### src/rtl/page_mode_dram_ctrl.sv
// Page-mode DRAM initiator: single-byte host requests, open-row reuse,
// one-per-cycle page-hit reads and enforced activate/precharge delays.
module page_mode_dram_ctrl #(
  parameter int unsigned T_RCD     = 2,
  parameter int unsigned T_RP      = 2,
  parameter int unsigned PAGE_IDLE = 8
) (
  input  logic       i_clk,
  input  logic       i_rst_n,
  input  logic       i_req_valid,
  output logic       o_req_ready,
  input  logic       i_req_we,
  input  logic [7:0] i_req_addr,
  input  logic [7:0] i_req_wdata,
  output logic       o_rsp_valid,
  output logic [7:0] o_rsp_rdata,
  output logic       o_page_open,
  output logic       o_dram_cs,
  output logic       o_dram_we,
  output logic [3:0] o_dram_row,
  output logic [3:0] o_dram_col,
  output logic [7:0] o_dram_din,
  input  logic [7:0] i_dram_dout
);

  typedef enum logic [1:0] {
    S_IDLE = 2'd0,
    S_ACT  = 2'd1,
    S_OPEN = 2'd2,
    S_PRE  = 2'd3
  } state_t;

  // Timers count down to zero, so they are loaded with the delay minus one.
  localparam logic [3:0] RCD_LOAD = 4'(T_RCD - 1);
  localparam logic [3:0] RP_LOAD  = 4'(T_RP - 1);
  localparam logic [7:0] IDLE_LIM = 8'(PAGE_IDLE - 1);

  state_t      r_state;
  state_t      w_state_nxt;
  logic [3:0]  r_tmr;
  logic [3:0]  w_tmr_nxt;
  logic [7:0]  r_idle;
  logic [7:0]  w_idle_nxt;
  logic        r_drain;
  logic        w_drain_nxt;

  logic        r_cs;
  logic        w_cs_nxt;
  logic        r_we;
  logic        w_we_nxt;
  logic [3:0]  r_row;
  logic [3:0]  w_row_nxt;
  logic [3:0]  r_col;
  logic [3:0]  w_col_nxt;
  logic [7:0]  r_din;
  logic [7:0]  w_din_nxt;

  logic        r_vld_p0;
  logic        r_vld_p1;
  logic        r_rsp_valid;
  logic [7:0]  r_rsp_rdata;

  logic        w_hit;
  logic        w_empty;
  logic        w_accept;
  logic        w_miss;
  logic        w_drain_any;
  logic        w_idle_done;

  assign w_hit       = (i_req_addr[7:4] == r_row);
  assign w_empty     = !r_vld_p0 && !r_vld_p1;
  assign w_accept    = (r_state == S_OPEN) && i_req_valid && w_hit && !r_drain;
  assign w_miss      = (r_state == S_OPEN) && i_req_valid && !w_hit;
  // A miss seen this cycle counts as draining, so an empty pipeline can
  // leave for precharge without spending an extra cycle.
  assign w_drain_any = r_drain || w_miss;
  assign w_idle_done = !w_accept && (r_idle >= IDLE_LIM) && w_empty;

  // Next-state and next registered-output values; outputs hold by default
  // except dram_we, which is a single-cycle write strobe.
  always_comb begin
    w_state_nxt = r_state;
    w_tmr_nxt   = r_tmr;
    w_idle_nxt  = r_idle;
    w_drain_nxt = r_drain;
    w_row_nxt   = r_row;
    w_col_nxt   = r_col;
    w_din_nxt   = r_din;
    w_we_nxt    = 1'b0;
    case (r_state)
      S_IDLE: begin
        if (i_req_valid) begin
          w_state_nxt = S_ACT;
          w_row_nxt   = i_req_addr[7:4];
          w_tmr_nxt   = RCD_LOAD;
        end
      end
      S_ACT: begin
        if (r_tmr == 4'd0) begin
          w_state_nxt = S_OPEN;
          w_idle_nxt  = 8'd0;
        end else begin
          w_tmr_nxt = r_tmr - 4'd1;
        end
      end
      S_OPEN: begin
        if (w_accept) begin
          w_idle_nxt = 8'd0;
          w_col_nxt  = i_req_addr[3:0];
          if (i_req_we) begin
            w_we_nxt  = 1'b1;
            w_din_nxt = i_req_wdata;
          end
        end else if (r_idle < IDLE_LIM) begin
          w_idle_nxt = r_idle + 8'd1;
        end
        if (w_miss) begin
          w_drain_nxt = 1'b1;
        end
        // The row only closes once no read tag is in flight.
        if (w_empty && (w_drain_any || w_idle_done)) begin
          w_state_nxt = S_PRE;
          w_tmr_nxt   = RP_LOAD;
        end
      end
      S_PRE: begin
        if (r_tmr == 4'd0) begin
          if (r_drain) begin
            w_state_nxt = S_ACT;
            w_row_nxt   = i_req_addr[7:4];
            w_tmr_nxt   = RCD_LOAD;
            w_drain_nxt = 1'b0;
          end else begin
            w_state_nxt = S_IDLE;
          end
        end else begin
          w_tmr_nxt = r_tmr - 4'd1;
        end
      end
      default: begin
        w_state_nxt = S_IDLE;
      end
    endcase
    w_cs_nxt = (w_state_nxt == S_ACT) || (w_state_nxt == S_OPEN);
  end

  // State, timers and registered DRAM-side pins.
  always_ff @(posedge i_clk or negedge i_rst_n) begin
    if (!i_rst_n) begin
      r_state <= S_IDLE;
      r_tmr   <= 4'd0;
      r_idle  <= 8'd0;
      r_drain <= 1'b0;
      r_cs    <= 1'b0;
      r_we    <= 1'b0;
      r_row   <= 4'd0;
      r_col   <= 4'd0;
      r_din   <= 8'd0;
    end else begin
      r_state <= w_state_nxt;
      r_tmr   <= w_tmr_nxt;
      r_idle  <= w_idle_nxt;
      r_drain <= w_drain_nxt;
      r_cs    <= w_cs_nxt;
      r_we    <= w_we_nxt;
      r_row   <= w_row_nxt;
      r_col   <= w_col_nxt;
      r_din   <= w_din_nxt;
    end
  end

  // Read tag pipeline: p0 = column issued, p1 = DRAM has registered data,
  // then the response is captured; reset drops in-flight tags silently.
  always_ff @(posedge i_clk or negedge i_rst_n) begin
    if (!i_rst_n) begin
      r_vld_p0    <= 1'b0;
      r_vld_p1    <= 1'b0;
      r_rsp_valid <= 1'b0;
      r_rsp_rdata <= 8'd0;
    end else begin
      r_vld_p0    <= w_accept && !i_req_we;
      r_vld_p1    <= r_vld_p0;
      r_rsp_valid <= r_vld_p1;
      if (r_vld_p1) begin
        r_rsp_rdata <= i_dram_dout;
      end
    end
  end

  assign o_req_ready = w_accept;
  assign o_page_open = (r_state == S_ACT) || (r_state == S_OPEN);
  assign o_rsp_valid = r_rsp_valid;
  assign o_rsp_rdata = r_rsp_rdata;
  assign o_dram_cs   = r_cs;
  assign o_dram_we   = r_we;
  assign o_dram_row  = r_row;
  assign o_dram_col  = r_col;
  assign o_dram_din  = r_din;

endmodule

### config.mk
export PLATFORM = asap7
export DESIGN_NAME = page_mode_dram_ctrl
export DESIGN_NICKNAME = d
export VERILOG_FILES = /design/src/rtl/page_mode_dram_ctrl.sv
export SDC_FILE = /design/constraint.sdc
export NUM_CORES = 1
export LEC_CHECK = 0
export BUFFER_PORTS_ARGS = -buffer_cell BUFx2_ASAP7_75t_R
export CAP_MARGIN = 15
export CORE_AREA = 1 1 11 11.2
export CORNER = WC
export DETAILED_ROUTE_END_ITERATION = 6
export DIE_AREA = 0 0 12 12.2
export PLACE_DENSITY = 0.61
export REMOVE_ABC_BUFFERS = 1
export SLEW_MARGIN = 20
export SYNTH_ARGS = -nofsm -noshare
export SYNTH_HDL_FRONTEND = slang
export SYNTH_SLANG_ARGS = --single-unit
### constraint.sdc
# times in ps, capacitances in fF
create_clock -name i_clk -period 481 [get_ports i_clk]
set_clock_uncertainty 15 [all_clocks]
set_input_delay 96.2 -clock i_clk [delete_from_list [all_inputs] [get_ports i_clk]]
set_output_delay 96.2 -clock i_clk [all_outputs]
set_load 3 [all_outputs]
Yosys cells after proc, flatten, opt, wreduce, memory -nomap -nowiden
Cells that the tools add are included.
{ "totals": {"regBits": 44, "input_bits": 28, "output_inout_bits": 29, "elab_cells": 88} }
{ "classes": {"add_sub_neg": 2, "magnitude_cmp": 2, "n_eq_ne": 15, "muxes": 26, "reduce_logical": 30} }
{ "ops": {"columns": ["op", "n"], "rows": [
  ["two-way mux 4 bit", 8],
  ["two-way mux 8 bit", 3],
  ["case mux 4 bit (4 select lines)", 1],
  ["case mux 8 bit (2 select lines)", 1],
  ["inequality test 2 bit, second input constant", 6],
  ["logical AND 1 bit", 9],
  ["AND reduction 3 bit", 3],
  ["adder 8 x 1 -> 8 bit, second input constant", 1],
  [">= comparator 8 x 3 -> 1 bit, second input constant", 1],
  ["less-than comparator 8 x 3 -> 1 bit, second input constant", 1],
  ["two-way mux 2 bit", 4],
  ["case mux 2 bit (4 select lines)", 1],
  ["case mux 4 bit (2 select lines)", 1],
  ["AND reduction 4 bit", 2],
  ["equality test 2 bit, second input constant", 3],
  ["zero test 1 bit", 6],
  ["two-way mux 1 bit", 6],
  ["nonzero test 2 bit", 3],
  ["equality test 2 x 1 -> 1 bit, second input constant", 2],
  ["equality test 4 bit", 1],
  ["zero test 4 bit", 1],
  ["logical OR 1 bit", 4],
  ["subtractor 4 x 1 -> 4 bit, second input constant", 1],
  ["inequality test 3 x 2 -> 1 bit, second input constant", 1],
  ["other kinds (5)", 5]
]} }

Longest topological paths before layout
Gate-level depths: netlist (run 1).
{ "logic_depth": {"ltp_word": 13, "depth_mapped": 7} }

Worst setup path after synthesis (run 1)
Ideal clock, no wire load.
{ "synth_timing": {"path_type": "register -> register", "startpoint": "register r_tmr[0]", "endpoint": "register r_idle[1]", "setup_ps": 33.1, "t_arrival_ps": 383.6, "required_time_ps": 432.9, "path_slack_ps": 49.4, "stages_incl_launch_ff": 7, "synth_period_minus_slack_ps": 431.6, "cell_sequence": "DFFASRHQNx1 -> AND4x1 -> AND3x1 -> AO221x1 -> BUFx6f -> AND5x2 -> OR3x2"} }
{ "synth_between": {"elab_chain_cells": 3} }
{ "synth_rtl": {"columns": ["element", "line_no", "rtl"], "rows": [
  ["start: declaration", "40", "logic [3:0] r_tmr;"],
  ["start signal: assignment", "161", "r_tmr <= w_tmr_nxt;"],
  ["zero test 4 bit", "99", "if (r_tmr == 4'd0) begin"],
  ["inequality test 2 bit (no source line)", null, null],
  ["AND reduction 3 bit (no source line)", null, null],
  ["end signal: assignment", "162", "r_idle <= w_idle_nxt;"],
  ["end: declaration", "42", "logic [7:0] r_idle;"]
]} }
No other way between the ends.
A chain may end at the register's enable or synchronous reset.

Worst setup path after layout (run 1)
{ "layout_timing": {"startpoint": "register r_row[2] (netlist: o_dram_row[2])", "endpoint": "output port o_req_ready"} }
{ "layout_between": {"elab_chain_cells": 3} }
{ "layout_rtl": {"columns": ["element", "line_no", "rtl"], "rows": [
  ["start: declaration", "51", "logic [3:0] r_row;"],
  ["start signal: assignment", "166", "r_row <= w_row_nxt;"],
  ["equality test 4 bit", "70", "assign w_hit = (i_req_addr[7:4] == r_row);"],
  ["logical AND 1 bit (2 in series)", "72", "assign w_accept = (r_state == S_OPEN) && i_req_valid && w_hit && !r_drain;"],
  ["end: declaration", "11", "output logic o_req_ready,"]
]} }
No other way between the ends.

==> results of run 1 <==
## cell type report
cell class                      count  area, sq um  area share [%]
Tap cell                           74         2.16            5.30
Clock inverter                      1       0.0729           0.179
Clock buffer                        7        0.714            1.76
Timing Repair Buffer               76         5.69            14.0
Sequential cell                    44         16.7            41.0
Multi-Input combinational cell    112         11.5            28.3
Tie cell                           44         1.92            4.73
Inverter                           43         1.92            4.73
## registers in the layout, summed over array words and instances (netlist names), 2 cells and up
register	count
o_dram_din	8
o_dram_col	4
o_dram_row	4
r_tmr	4
o_rsp_rdata	8
r_idle	8
r_state	2
## cell usage after synthesis, types with 2 or more instances
| master | number | area [sq um] |
|---|---|---|
| DFFASRHQNx1 | 44 | 16.7 |
| INVx1 | 41 | 1.79 |
| AO21x1 | 27 | 2.36 |
| NOR2x1 | 18 | 1.57 |
| AND2x2 | 15 | 1.31 |
| AND3x1 | 10 | 0.875 |
| OAI21x1 | 5 | 0.583 |
| XOR2x1 | 5 | 0.875 |
| AND4x1 | 4 | 0.408 |
| OA21x2 | 4 | 0.408 |
| BUFx2 | 3 | 0.219 |
| OR3x1 | 3 | 0.262 |
| AND4x2 | 2 | 0.233 |
| AND5x1 | 2 | 0.233 |
| AO221x1 | 2 | 0.292 |
| AO32x1 | 2 | 0.233 |
| BUFx3 | 2 | 0.175 |
| INVx2 | 2 | 0.117 |
| NAND3x1 | 2 | 0.321 |
| OR4x1 | 2 | 0.204 |
| XOR2x2 | 2 | 0.321 |
## cells by family (layout without fill, tap and decap cells)
logic type	Yosys count	count (layout)	synth area share, %
simple gates	63	63	19.8
flops	44	44	53.7
compound gates	41	41	13.0
other cells	1	44	0.141
xor+xnor	8	8	4.36
buf+inv	51	127	9.10
## routing by layer
| layer | global-route usage (%) | wire [um] | vias to the layer above | part of all wire [%] |
|---|---|---|---|---|
| M3 | 10.3 | 273 | 104 | 48 |
| M2 | 9.98 | 215 | 1130 | 38 |
| M1 | - | - | 850 | - |
| M5 | 2.36 | 45 | 0 | 7.9 |
| M7 | 0 | 0 | - | 0 |
| M6 | 0 | 0 | 0 | 0 |
| M4 | 1.60 | 37 | 38 | 6.5 |
## worst paths after layout
path,startpoint,depth (start not counted),to
setup / recovery,o_dram_row[2],5,o_req_ready
hold / removal,i_req_we,2,r_vld_p0
setup reg to reg,o_dram_row[2],6,r_idle[1]
hold reg to reg,r_vld_p0,1,r_vld_p1
max in group asynchronous,i_rst_n,2,o_dram_din[1]
min in group asynchronous,i_rst_n,1,o_dram_row[2]
## per-stage QoR
step / hold slack, ps / setup TNS, ps / cells
5_1_grt: 3.66 / -6.37 / 401
3_3_place_gp: 66.9 / 0 / 385
2_1_floorplan: 53.0 / -168 / 243
3_5_place_dp: 64.8 / 0 / 385
4_1_cts: 5.96 / 0 / 401
6_report: 9.04 / 0 / 401
## power groups by stage
stage               registers, uW  logic (uW)  clock network (uW)
finish                        103         143                45.9
global route                  104         150                49.7
CTS                           103         143                47.4
detailed placement            107         134                   0
global placement              107         134                   0
floorplan                     112        95.4                   0
## timing repair
action / in CTS / in global routing
setup buffers: 8 / 0
gates resized for setup: 1 / 4
gates cloned: 0 / 0
pin swaps: 3 / 5
endpoints found under the setup margin: 1 / 4
==> impl_metrics.py, run 1 <==
metrics = {
    "setup_path": {
        "worstPathMaxFanout": 2,
        "cp_data_required_time_ps": 370,
        "slowest_delay_ps": 107,
        "critPathArrivalTime_ps": 357,
        "r2r_slack_ps": 25,
        "criticalPathCategory": "reg -> out",
        "path_buf_inv": 2,
        "worst_setup_path_end_kind": "output port",
        "path_cells": "XOR2x1 > AND4x2 > NAND2x2 > INVx2 > BUFx6f",
        "cp-start-kind": "flip-flop",
        "critical_path.slowest_cell": "DFFASRHQNx1",
        "cp_top_family": "flip-flops",
    },
    "layout": {
        "n_fill_cell": 510,
        "mostFrequentLayoutCells": "BUFx2 (77), DFFASRHQNx1 (44), TIEHIx1 (44)",
        "finish.utilization_pct": 41.0,
        "num_antenna_cells": 0,
        "final_net_count": 354,
        "drive_gt1_share_pct": 35.8,
        "post-route-cell-area_sq_um": 40.7,
        "areaGrowthSynthToFinish_pct": 31.0,
        "layout_commonest_cell": "BUFx2",
    },
    "routing": {
        "drtAntennaViolNets": 0,
        "via_per_inst": 5.29,
        "drt-total-wl_um": 571,
        "first_pass_iters": 3,
        "route.detailed.wl_per_inst_um": 1.42,
        "drtIter0Drc": 66,
        "route.detailed.drc": 0,
        "vias": 2122,
    },
    "power": {
        "switching_share_pct": 38.1,
        "power_density_mw_per_mm2": 7170,
        "p_int_uw": 180,
        "fin_total_pwr_uw": 292,
        "seqPwrFrac_pct": 35.3,
        "power_switching_uw": 111,
        "ir_drop_uv": 1770,
        "clockPowerShare_pct": 15.7,
        "p_comb_share_pct": 49.0,
        "leakage_uw": 0.416,
    },
    "clocking": {
        "root_buffer": "BUFx2",
        "ctsLongestPathBuffers": 2,
        "numClockSinks": 44,
        "clk_latency_ps": 80,
        "numCtsBuffers": 5,
        "hold_buffers": 0,
        "clkTransAtPathRegs_ps": 58,
        "h-tree-depth": 2,
        "cts_tree": "done",
    },
    "grt": {
        "grt_util_all_layers_pct": 4.95,
        "grt_max_degree": 26,
        "grt-ovfl-total": 0,
        "grt_pass1_wl_um": 957,
        "grt_pass1_vias": 2154,
    },
    "logic_synthesis": {
        "ys_seq_elements": 44,
        "synth.distinct_cells": 32,
        "synth_flop_cell": "DFFASRHQNx1",
        "syn_area_sq_um": 31.1,
        "synthCells": 208,
        "async_flop_share_pct": 100,
        "syn_area_per_cell_sq_um": 0.149,
        "ys_seq_area_share_pct": 53.7,
        "yosysWarnings": 1,
    },
    "placed_design": {
        "place.gp.congestion": 0.527,
        "pre_cts_slack_ps": 32.2,
        "dp.final_hpwl_um": 443,
        "io_buffers": 56,
        "dpl_cell_area_sq_um": 39.2,
    },
    "sta": {
        "slew_headroom_pct": 46.3,
        "clock.fmax_ghz": 2.14,
        "period_minus_slack_ps": 468,
        "setup_viol": 0,
        "fin_ws_ps": 13.3,
        "slew_viol_final": 0,
        "rsz0062_at_grt": "true",
        "tightest_slew_ps": 172,
        "min_period_over_period_pct": 97.2,
        "final-hold-violation-count": 0,
    },
    "floorplan": {
        "die_height_um": 12.2,
        "fp.dieArea_sq_um": 146,
        "core.rowCount": 37,
        "initial_core_util_pct": 31.3,
        "boundaryPins": 57,
        "chipWidth_um": 12,
        "core_sq_um": 99.3,
    },
    "min_path": {
        "hold_class": "in -> reg",
    },
    "run_status": {
        "status": "completed",
    },
    "run": {
        "max_cap_viol_count": 0,
    },
}
No activity file was read; power rests on OpenSTA's default activity.
==> run 2: changes to the inputs <==
--- a/config.mk
+++ b/config.mk
@@ -7,10 +7,11 @@
 export LEC_CHECK = 0
 export BUFFER_PORTS_ARGS = -buffer_cell BUFx2_ASAP7_75t_R
 export CAP_MARGIN = 15
-export CORE_AREA = 1 1 11 11.2
+export CORE_AREA = 1 1 12.9 9.6
 export CORNER = WC
+export CTS_CLUSTER_SIZE = 24
 export DETAILED_ROUTE_END_ITERATION = 6
-export DIE_AREA = 0 0 12 12.2
+export DIE_AREA = 0 0 13.9 10.6
 export PLACE_DENSITY = 0.61
 export REMOVE_ABC_BUFFERS = 1
 export SLEW_MARGIN = 20
==> run 2 against run 1 <==
  * Sequential power barely moved
  * Count of clock-buffer cells in the layout fell by 1
  * Clock power rose by 8.3%
  * Die area rose by 0.64%
  * Cell count fell by 2.7%
  * Worst hold slack got worse by 2.6 ps
  * Register-to-register slack improved by 5 ps
  * Flip-flop and latch count did not move
  * First-iteration DRC count fell by 32%
  * Core utilization fell by 0.14 points
  * Largest power group unchanged
==> impl_metrics.py, run 2 (synthesized netlist as in run 1, its figures left out) <==
metrics = {
    "run_status": {
        "status": "completed",
    },
    "power": {
        "p_int_uw": 181,
        "power_density_mw_per_mm2": 7280,
        "switching_share_pct": 38.4,
        "seqPwrFrac_pct": 34.8,
        "ir_drop_uv": 1710,
        "leakage_uw": 0.419,
        "p_comb_share_pct": 48.4,
        "power_switching_uw": 113,
        "fin_total_pwr_uw": 295,
        "clockPowerShare_pct": 16.9,
    },
    "setup_path": {
        "path_depth": 5,
        "worstPathMaxFanout": 4,
        "cp_data_required_time_ps": 370,
        "path_buf_inv": 2,
        "r2r_end": "r_idle[1]",
        "reg2reg_from": "o_dram_row[0]",
        "worst_setup_path_end_kind": "output port",
        "cp_top_family": "flip-flops",
        "setup.worst_path.end": "o_req_ready",
        "path_cells": "XOR2x1 > AND4x2 > NAND2x2 > INVx2 > BUFx6f",
        "critical_path.slowest_cell": "DFFASRHQNx1",
        "startpoint": "o_dram_row[0]",
        "slowest_delay_ps": 101,
        "r2r_cells": 6,
        "r2r_slack_ps": 30,
        "cp-start-kind": "flip-flop",
        "criticalPathCategory": "reg -> out",
        "critPathArrivalTime_ps": 361,
    },
    "floorplan": {
        "die_height_um": 10.6,
        "chipWidth_um": 13.9,
        "fp.dieArea_sq_um": 147,
        "core.rowCount": 31,
        "initial_core_util_pct": 31.4,
        "boundaryPins": 57,
        "core_sq_um": 99.0,
    },
    "clocking": {
        "numCtsBuffers": 5,
        "clk_latency_ps": 84,
        "cts_tree": "done",
        "ctsLongestPathBuffers": 2,
        "clkTransAtPathRegs_ps": 40,
        "h-tree-depth": 2,
        "numClockSinks": 44,
        "root_buffer": "BUFx4",
    },
    "grt": {
        "grt_pass1_vias": 1997,
        "top_usage_layer": "M2",
        "grt_pass1_wl_um": 962,
        "grt_max_degree": 31,
        "grt_util_all_layers_pct": 5.09,
        "grt-ovfl-total": 0,
        "grtUsagem3_pct": 8.45,
        "use_m2_pct": 12.7,
        "grtUsagem4_pct": 2.47,
    },
    "routing": {
        "vias": 2209,
        "m3_length_um": 242,
        "m4_length_um": 60,
        "drtIter0Drc": 45,
        "first_pass_iters": 3,
        "drtAntennaViolNets": 0,
        "drt-total-wl_um": 600,
        "route.detailed.wl_per_inst_um": 1.54,
        "m2Wirelength_um": 273,
        "via_per_inst": 5.66,
        "route.detailed.drc": 0,
    },
    "sta": {
        "fin_ws_ps": 8.37,
        "min_period_over_period_pct": 98.3,
        "setup_viol": 0,
        "tightest_slew_ps": 143,
        "final-hold-violation-count": 0,
        "period_minus_slack_ps": 473,
        "slew_viol_final": 0,
        "clock.fmax_ghz": 2.12,
        "rsz0062_at_grt": "true",
        "slew_headroom_pct": 55.3,
    },
    "placed_design": {
        "dpl_cell_area_sq_um": 38.8,
        "dp.final_hpwl_um": 446,
        "place.gp.congestion": 0.527,
        "pre_cts_slack_ps": 31.7,
        "io_buffers": 56,
        "dpl.cell_count": 373,
    },
    "layout": {
        "drive_gt1_share_pct": 36.0,
        "finish.utilization_pct": 40.9,
        "final_net_count": 355,
        "mostFrequentLayoutCells": "BUFx2 (74), DFFASRHQNx1 (44), TIEHIx1 (44)",
        "areaGrowthSynthToFinish_pct": 30.2,
        "final_cells": 390,
        "seqCellArea_sq_um": 16.7,
        "num_antenna_cells": 0,
        "post-route-cell-area_sq_um": 40.4,
        "layout_commonest_cell": "BUFx2",
        "multi_input_area_sq_um": 11.5,
        "n_fill_cell": 521,
    },
    "run": {
        "max_cap_viol_count": 0,
    },
    "min_path": {
        "hold_class": "in -> reg",
    },
}
-- run 2: worst min path at each step --
stage / start / endpoint / cells past startpoint
finish: i_req_we / r_vld_p0 / 2
global route: i_req_we / r_vld_p0 / 2
CTS: i_req_we / r_vld_p0 / 2
detailed placement: r_vld_p0 / r_vld_p1 / 1
global placement: r_vld_p0 / r_vld_p1 / 1
floorplan: i_rst_n / o_dram_col[0] / 0
-- run 2: layer usage --
layer	part of all wire (%)	vias up
M6	0	0
M3	40	113
M5	3.7	0
M4	10	28
M7	0	-
M2	46	1219
M1	-	849
-- run 2: worst reg2reg max path: stages, from the launching register on --
cell	delay, ps
DFFASRHQNx1	101
XOR2x1	40
AND4x2	65
BUFx2	47
AO221x1	68
AND5x2	65
OR3x2	27
-- run 2: stage by stage --
step | TNS [ps] | hold WS [ps]
finish | 0 | 6.42
global route | -6.12 | 3.59
CTS | -5.95 | 4.81
detailed placement | 0 | 65.9
global placement | 0 | 65.8
floorplan | -168 | 53.0
-- run 2: area by class of cell --
type,instances,area share (%)
inverters,43,4.76
well taps,62,4.47
multi-input cells,112,28.5
tie cells,44,4.76
clock buffers,6,1.69
flip-flops and latches,44,41.2
clock inverters,2,0.433
repair buffers,77,14.1
-- run 2: timing repair --
item | 4_1_cts | 5_1_grt
hold buffers | 1 | 0
endpoints found under the setup margin | 1 | 2
setup buffers | 7 | 2
pin swaps | 3 | 3
resized for setup | 1 | 3
endpoints found under the hold margin | 8 | 0
-- run 2: power by group through the flow --
stage	clock network [uW]	registers (uW)	logic, uW
floorplan	0	112	95.4
global placement	0	106	135
detailed placement	0	106	135
CTS	51.3	102	143
global route	54.0	104	150
finish	49.7	102	142
==> run 3: changes to the inputs <==
==> constraint.sdc (replaced) <==
# times in ps, capacitances in fF
create_clock -name i_clk -period 481 [get_ports i_clk]
set_clock_uncertainty 15 [all_clocks]
set_input_delay 24.05 -clock i_clk [delete_from_list [all_inputs] [get_ports i_clk]]
set_output_delay 24.05 -clock i_clk [all_outputs]
set_load 3 [all_outputs]
==> run 3 against run 2 <==
  * Global-route usage rose by 0.74 points
  * Core utilization rose by 3.2 points
  * Combinational power fell by 3%
  * Flip-flop and latch count did not move
  * Setup slack improved by 11 ps
  * Cell count rose by 12%
  * Non-clock buffer count rose by 46
  * Worst hold slack got worse by 1.8 ps
  * Register-to-register slack got worse by 3 ps
  * Sequential power rose by 5%
  * Largest cell class unchanged
  * Highest routed layer unchanged
==> impl_metrics.py, run 3 (synthesized netlist as in run 1, its figures left out) <==
metrics = {
    "run_status": {
        "status": "completed",
    },
    "routing": {
        "route.detailed.drc": 0,
        "drt-total-wl_um": 669,
        "drtIter0Drc": 77,
        "drtAntennaViolNets": 0,
        "route.detailed.wl_per_inst_um": 1.54,
        "first_pass_iters": 3,
        "vias": 2407,
        "via_per_inst": 5.53,
    },
    "floorplan": {
        "core.rowCount": 31,
        "core_sq_um": 99.0,
        "chipWidth_um": 13.9,
        "boundaryPins": 57,
        "fp.dieArea_sq_um": 147,
        "initial_core_util_pct": 31.4,
        "die_height_um": 10.6,
    },
    "layout": {
        "areaGrowthSynthToFinish_pct": 40.5,
        "mostFrequentLayoutCells": "BUFx2 (121), DFFASRHQNx1 (44), TIEHIx1 (44)",
        "drive_gt1_share_pct": 43.2,
        "layout_commonest_cell": "BUFx2",
        "final_cells": 435,
        "num_antenna_cells": 0,
        "final_net_count": 401,
    },
    "placed_design": {
        "dp.final_hpwl_um": 472,
        "pre_cts_slack_ps": 32.5,
        "dpl.cell_count": 371,
        "io_buffers": 56,
        "place.gp.congestion": 0.561,
    },
    "sta": {
        "fin_ws_ps": 19.2,
        "holdWs_ps": 4.62,
        "final-hold-violation-count": 0,
        "slew_headroom_pct": 38.0,
        "clock.fmax_ghz": 2.17,
        "rsz0062_at_grt": "false",
        "tightest_slew_ps": 198,
        "setup_viol": 0,
        "min_period_over_period_pct": 96.0,
        "period_minus_slack_ps": 462,
        "slew_viol_final": 0,
    },
    "power": {
        "power_density_mw_per_mm2": 6730,
        "fin_total_pwr_uw": 294,
        "ir_drop_uv": 1750,
        "leakage_uw": 0.455,
    },
    "grt": {
        "grt_util_all_layers_pct": 5.83,
        "grt_pass1_wl_um": 1100,
        "grt-ovfl-total": 0,
        "grt_max_degree": 30,
        "grt_pass1_vias": 2268,
    },
    "setup_path": {
        "path_buf_inv": 3,
        "critical_path.slowest_cell": "DFFASRHQNx1",
        "reg2reg_from": "r_state[1]",
        "worst_setup_path_end_kind": "output port",
        "cp_top_family": "simple AND/OR/NAND/NOR gates",
        "worstPathMaxFanout": 7,
        "cp_data_required_time_ps": 442,
        "cp-start-kind": "flip-flop",
        "r2r_slack_ps": 27,
        "criticalPathCategory": "reg -> out",
        "slowest_delay_ps": 115,
        "r2r_cells": 5,
        "r2r_end": "r_idle[1]",
        "path_cells": "INVx1 > AND4x2 > NAND2x2 > INVx2 > BUFx2",
        "setup.worst_path.end": "o_req_ready",
        "path_depth": 5,
        "critPathArrivalTime_ps": 423,
        "startpoint": "r_state[1]",
    },
    "clocking": {
        "root_buffer": "BUFx4",
        "cts_tree": "done",
        "ctsLongestPathBuffers": 2,
        "clkTransAtPathRegs_ps": 37,
        "numClockSinks": 44,
        "post-cts-setup-buffers": 0,
        "clk_latency_ps": 81,
        "numCtsBuffers": 5,
        "h-tree-depth": 2,
    },
    "run": {
        "max_cap_viol_count": 0,
    },
    "min_path": {
        "hold_class": "in -> reg",
        "min_from": "i_req_wdata[7]",
    },
}
==> run 3: report_power, final <==
group | switching [uW] | total, uW | internal, uW
sequential | 16.4 | 107 | 90.2
combinational | 69.7 | 138 | 67.9
clock | 26.6 | 49.0 | 22.4
total | 113 | 294 | 181
==> run 3: metrics by stage <==
stage / cell area, sq um / utilization, % / TNS (ps)
after floorplan: 32.0 / - / -168
after global placement: 38.7 / 39.1 / 0
after detailed placement: 38.7 / 39.1 / 0
after CTS: 43.5 / 43.9 / 0
after global routing: 43.6 / 44.1 / 0
final: 43.6 / 44.1 / 0
==> run 3: final cells by class <==
cell class / count / area (sq um)
flip-flops and latches: 44 / 16.7
repair buffers: 123 / 9.00
multi-input cells: 112 / 11.5
fillers: 493 / 55.3
inverters: 43 / 1.91
tie cells: 44 / 1.92
clock inverters: 1 / 0.0875
well taps: 62 / 1.81
clock buffers: 6 / 0.714
==> run 3: worst reg2reg max path, delay by kind of cell, from the launching register on <==
kind | cells | stage delay, ps
AO/OA/AOI/OAI | 1 | 72
buffers and inverters | 1 | 49
flip-flops | 1 | 115
AND/OR/NAND/NOR | 3 | 177
==> run 3: how the worst min path moves through the flow <==
stage,endpoint,slack [ps],cells past startpoint
2_1_floorplan,o_dram_col[0],-19,0
4_1_cts,o_rsp_rdata[7],2,4
5_1_grt,o_rsp_rdata[3],0.08,4
3_5_place_dp,r_vld_p0,31,2
3_3_place_gp,r_vld_p0,31,2
6_report,o_dram_din[7],5,4
==> run 3: routing by layer <==
| layer | wire, um | vias to the layer above | share of wire [%] | GRT usage [%] |
|---|---|---|---|---|
| M1 | - | 940 | - | - |
| M2 | 300 | 1300 | 45 | 14.7 |
| M3 | 280 | 141 | 42 | 10.2 |
| M4 | 65 | 26 | 9.7 | 2.33 |
| M5 | 22 | 0 | 3.3 | 1.39 |
| M6 | 0 | 0 | 0 | 0 |
| M7 | 0 | - | 0 | 0 |
==> run 3: timing repair <==
action	in CTS	in global routing
hold buffers	55	2
resized for setup	0	0
hold endpoints to repair	56	2
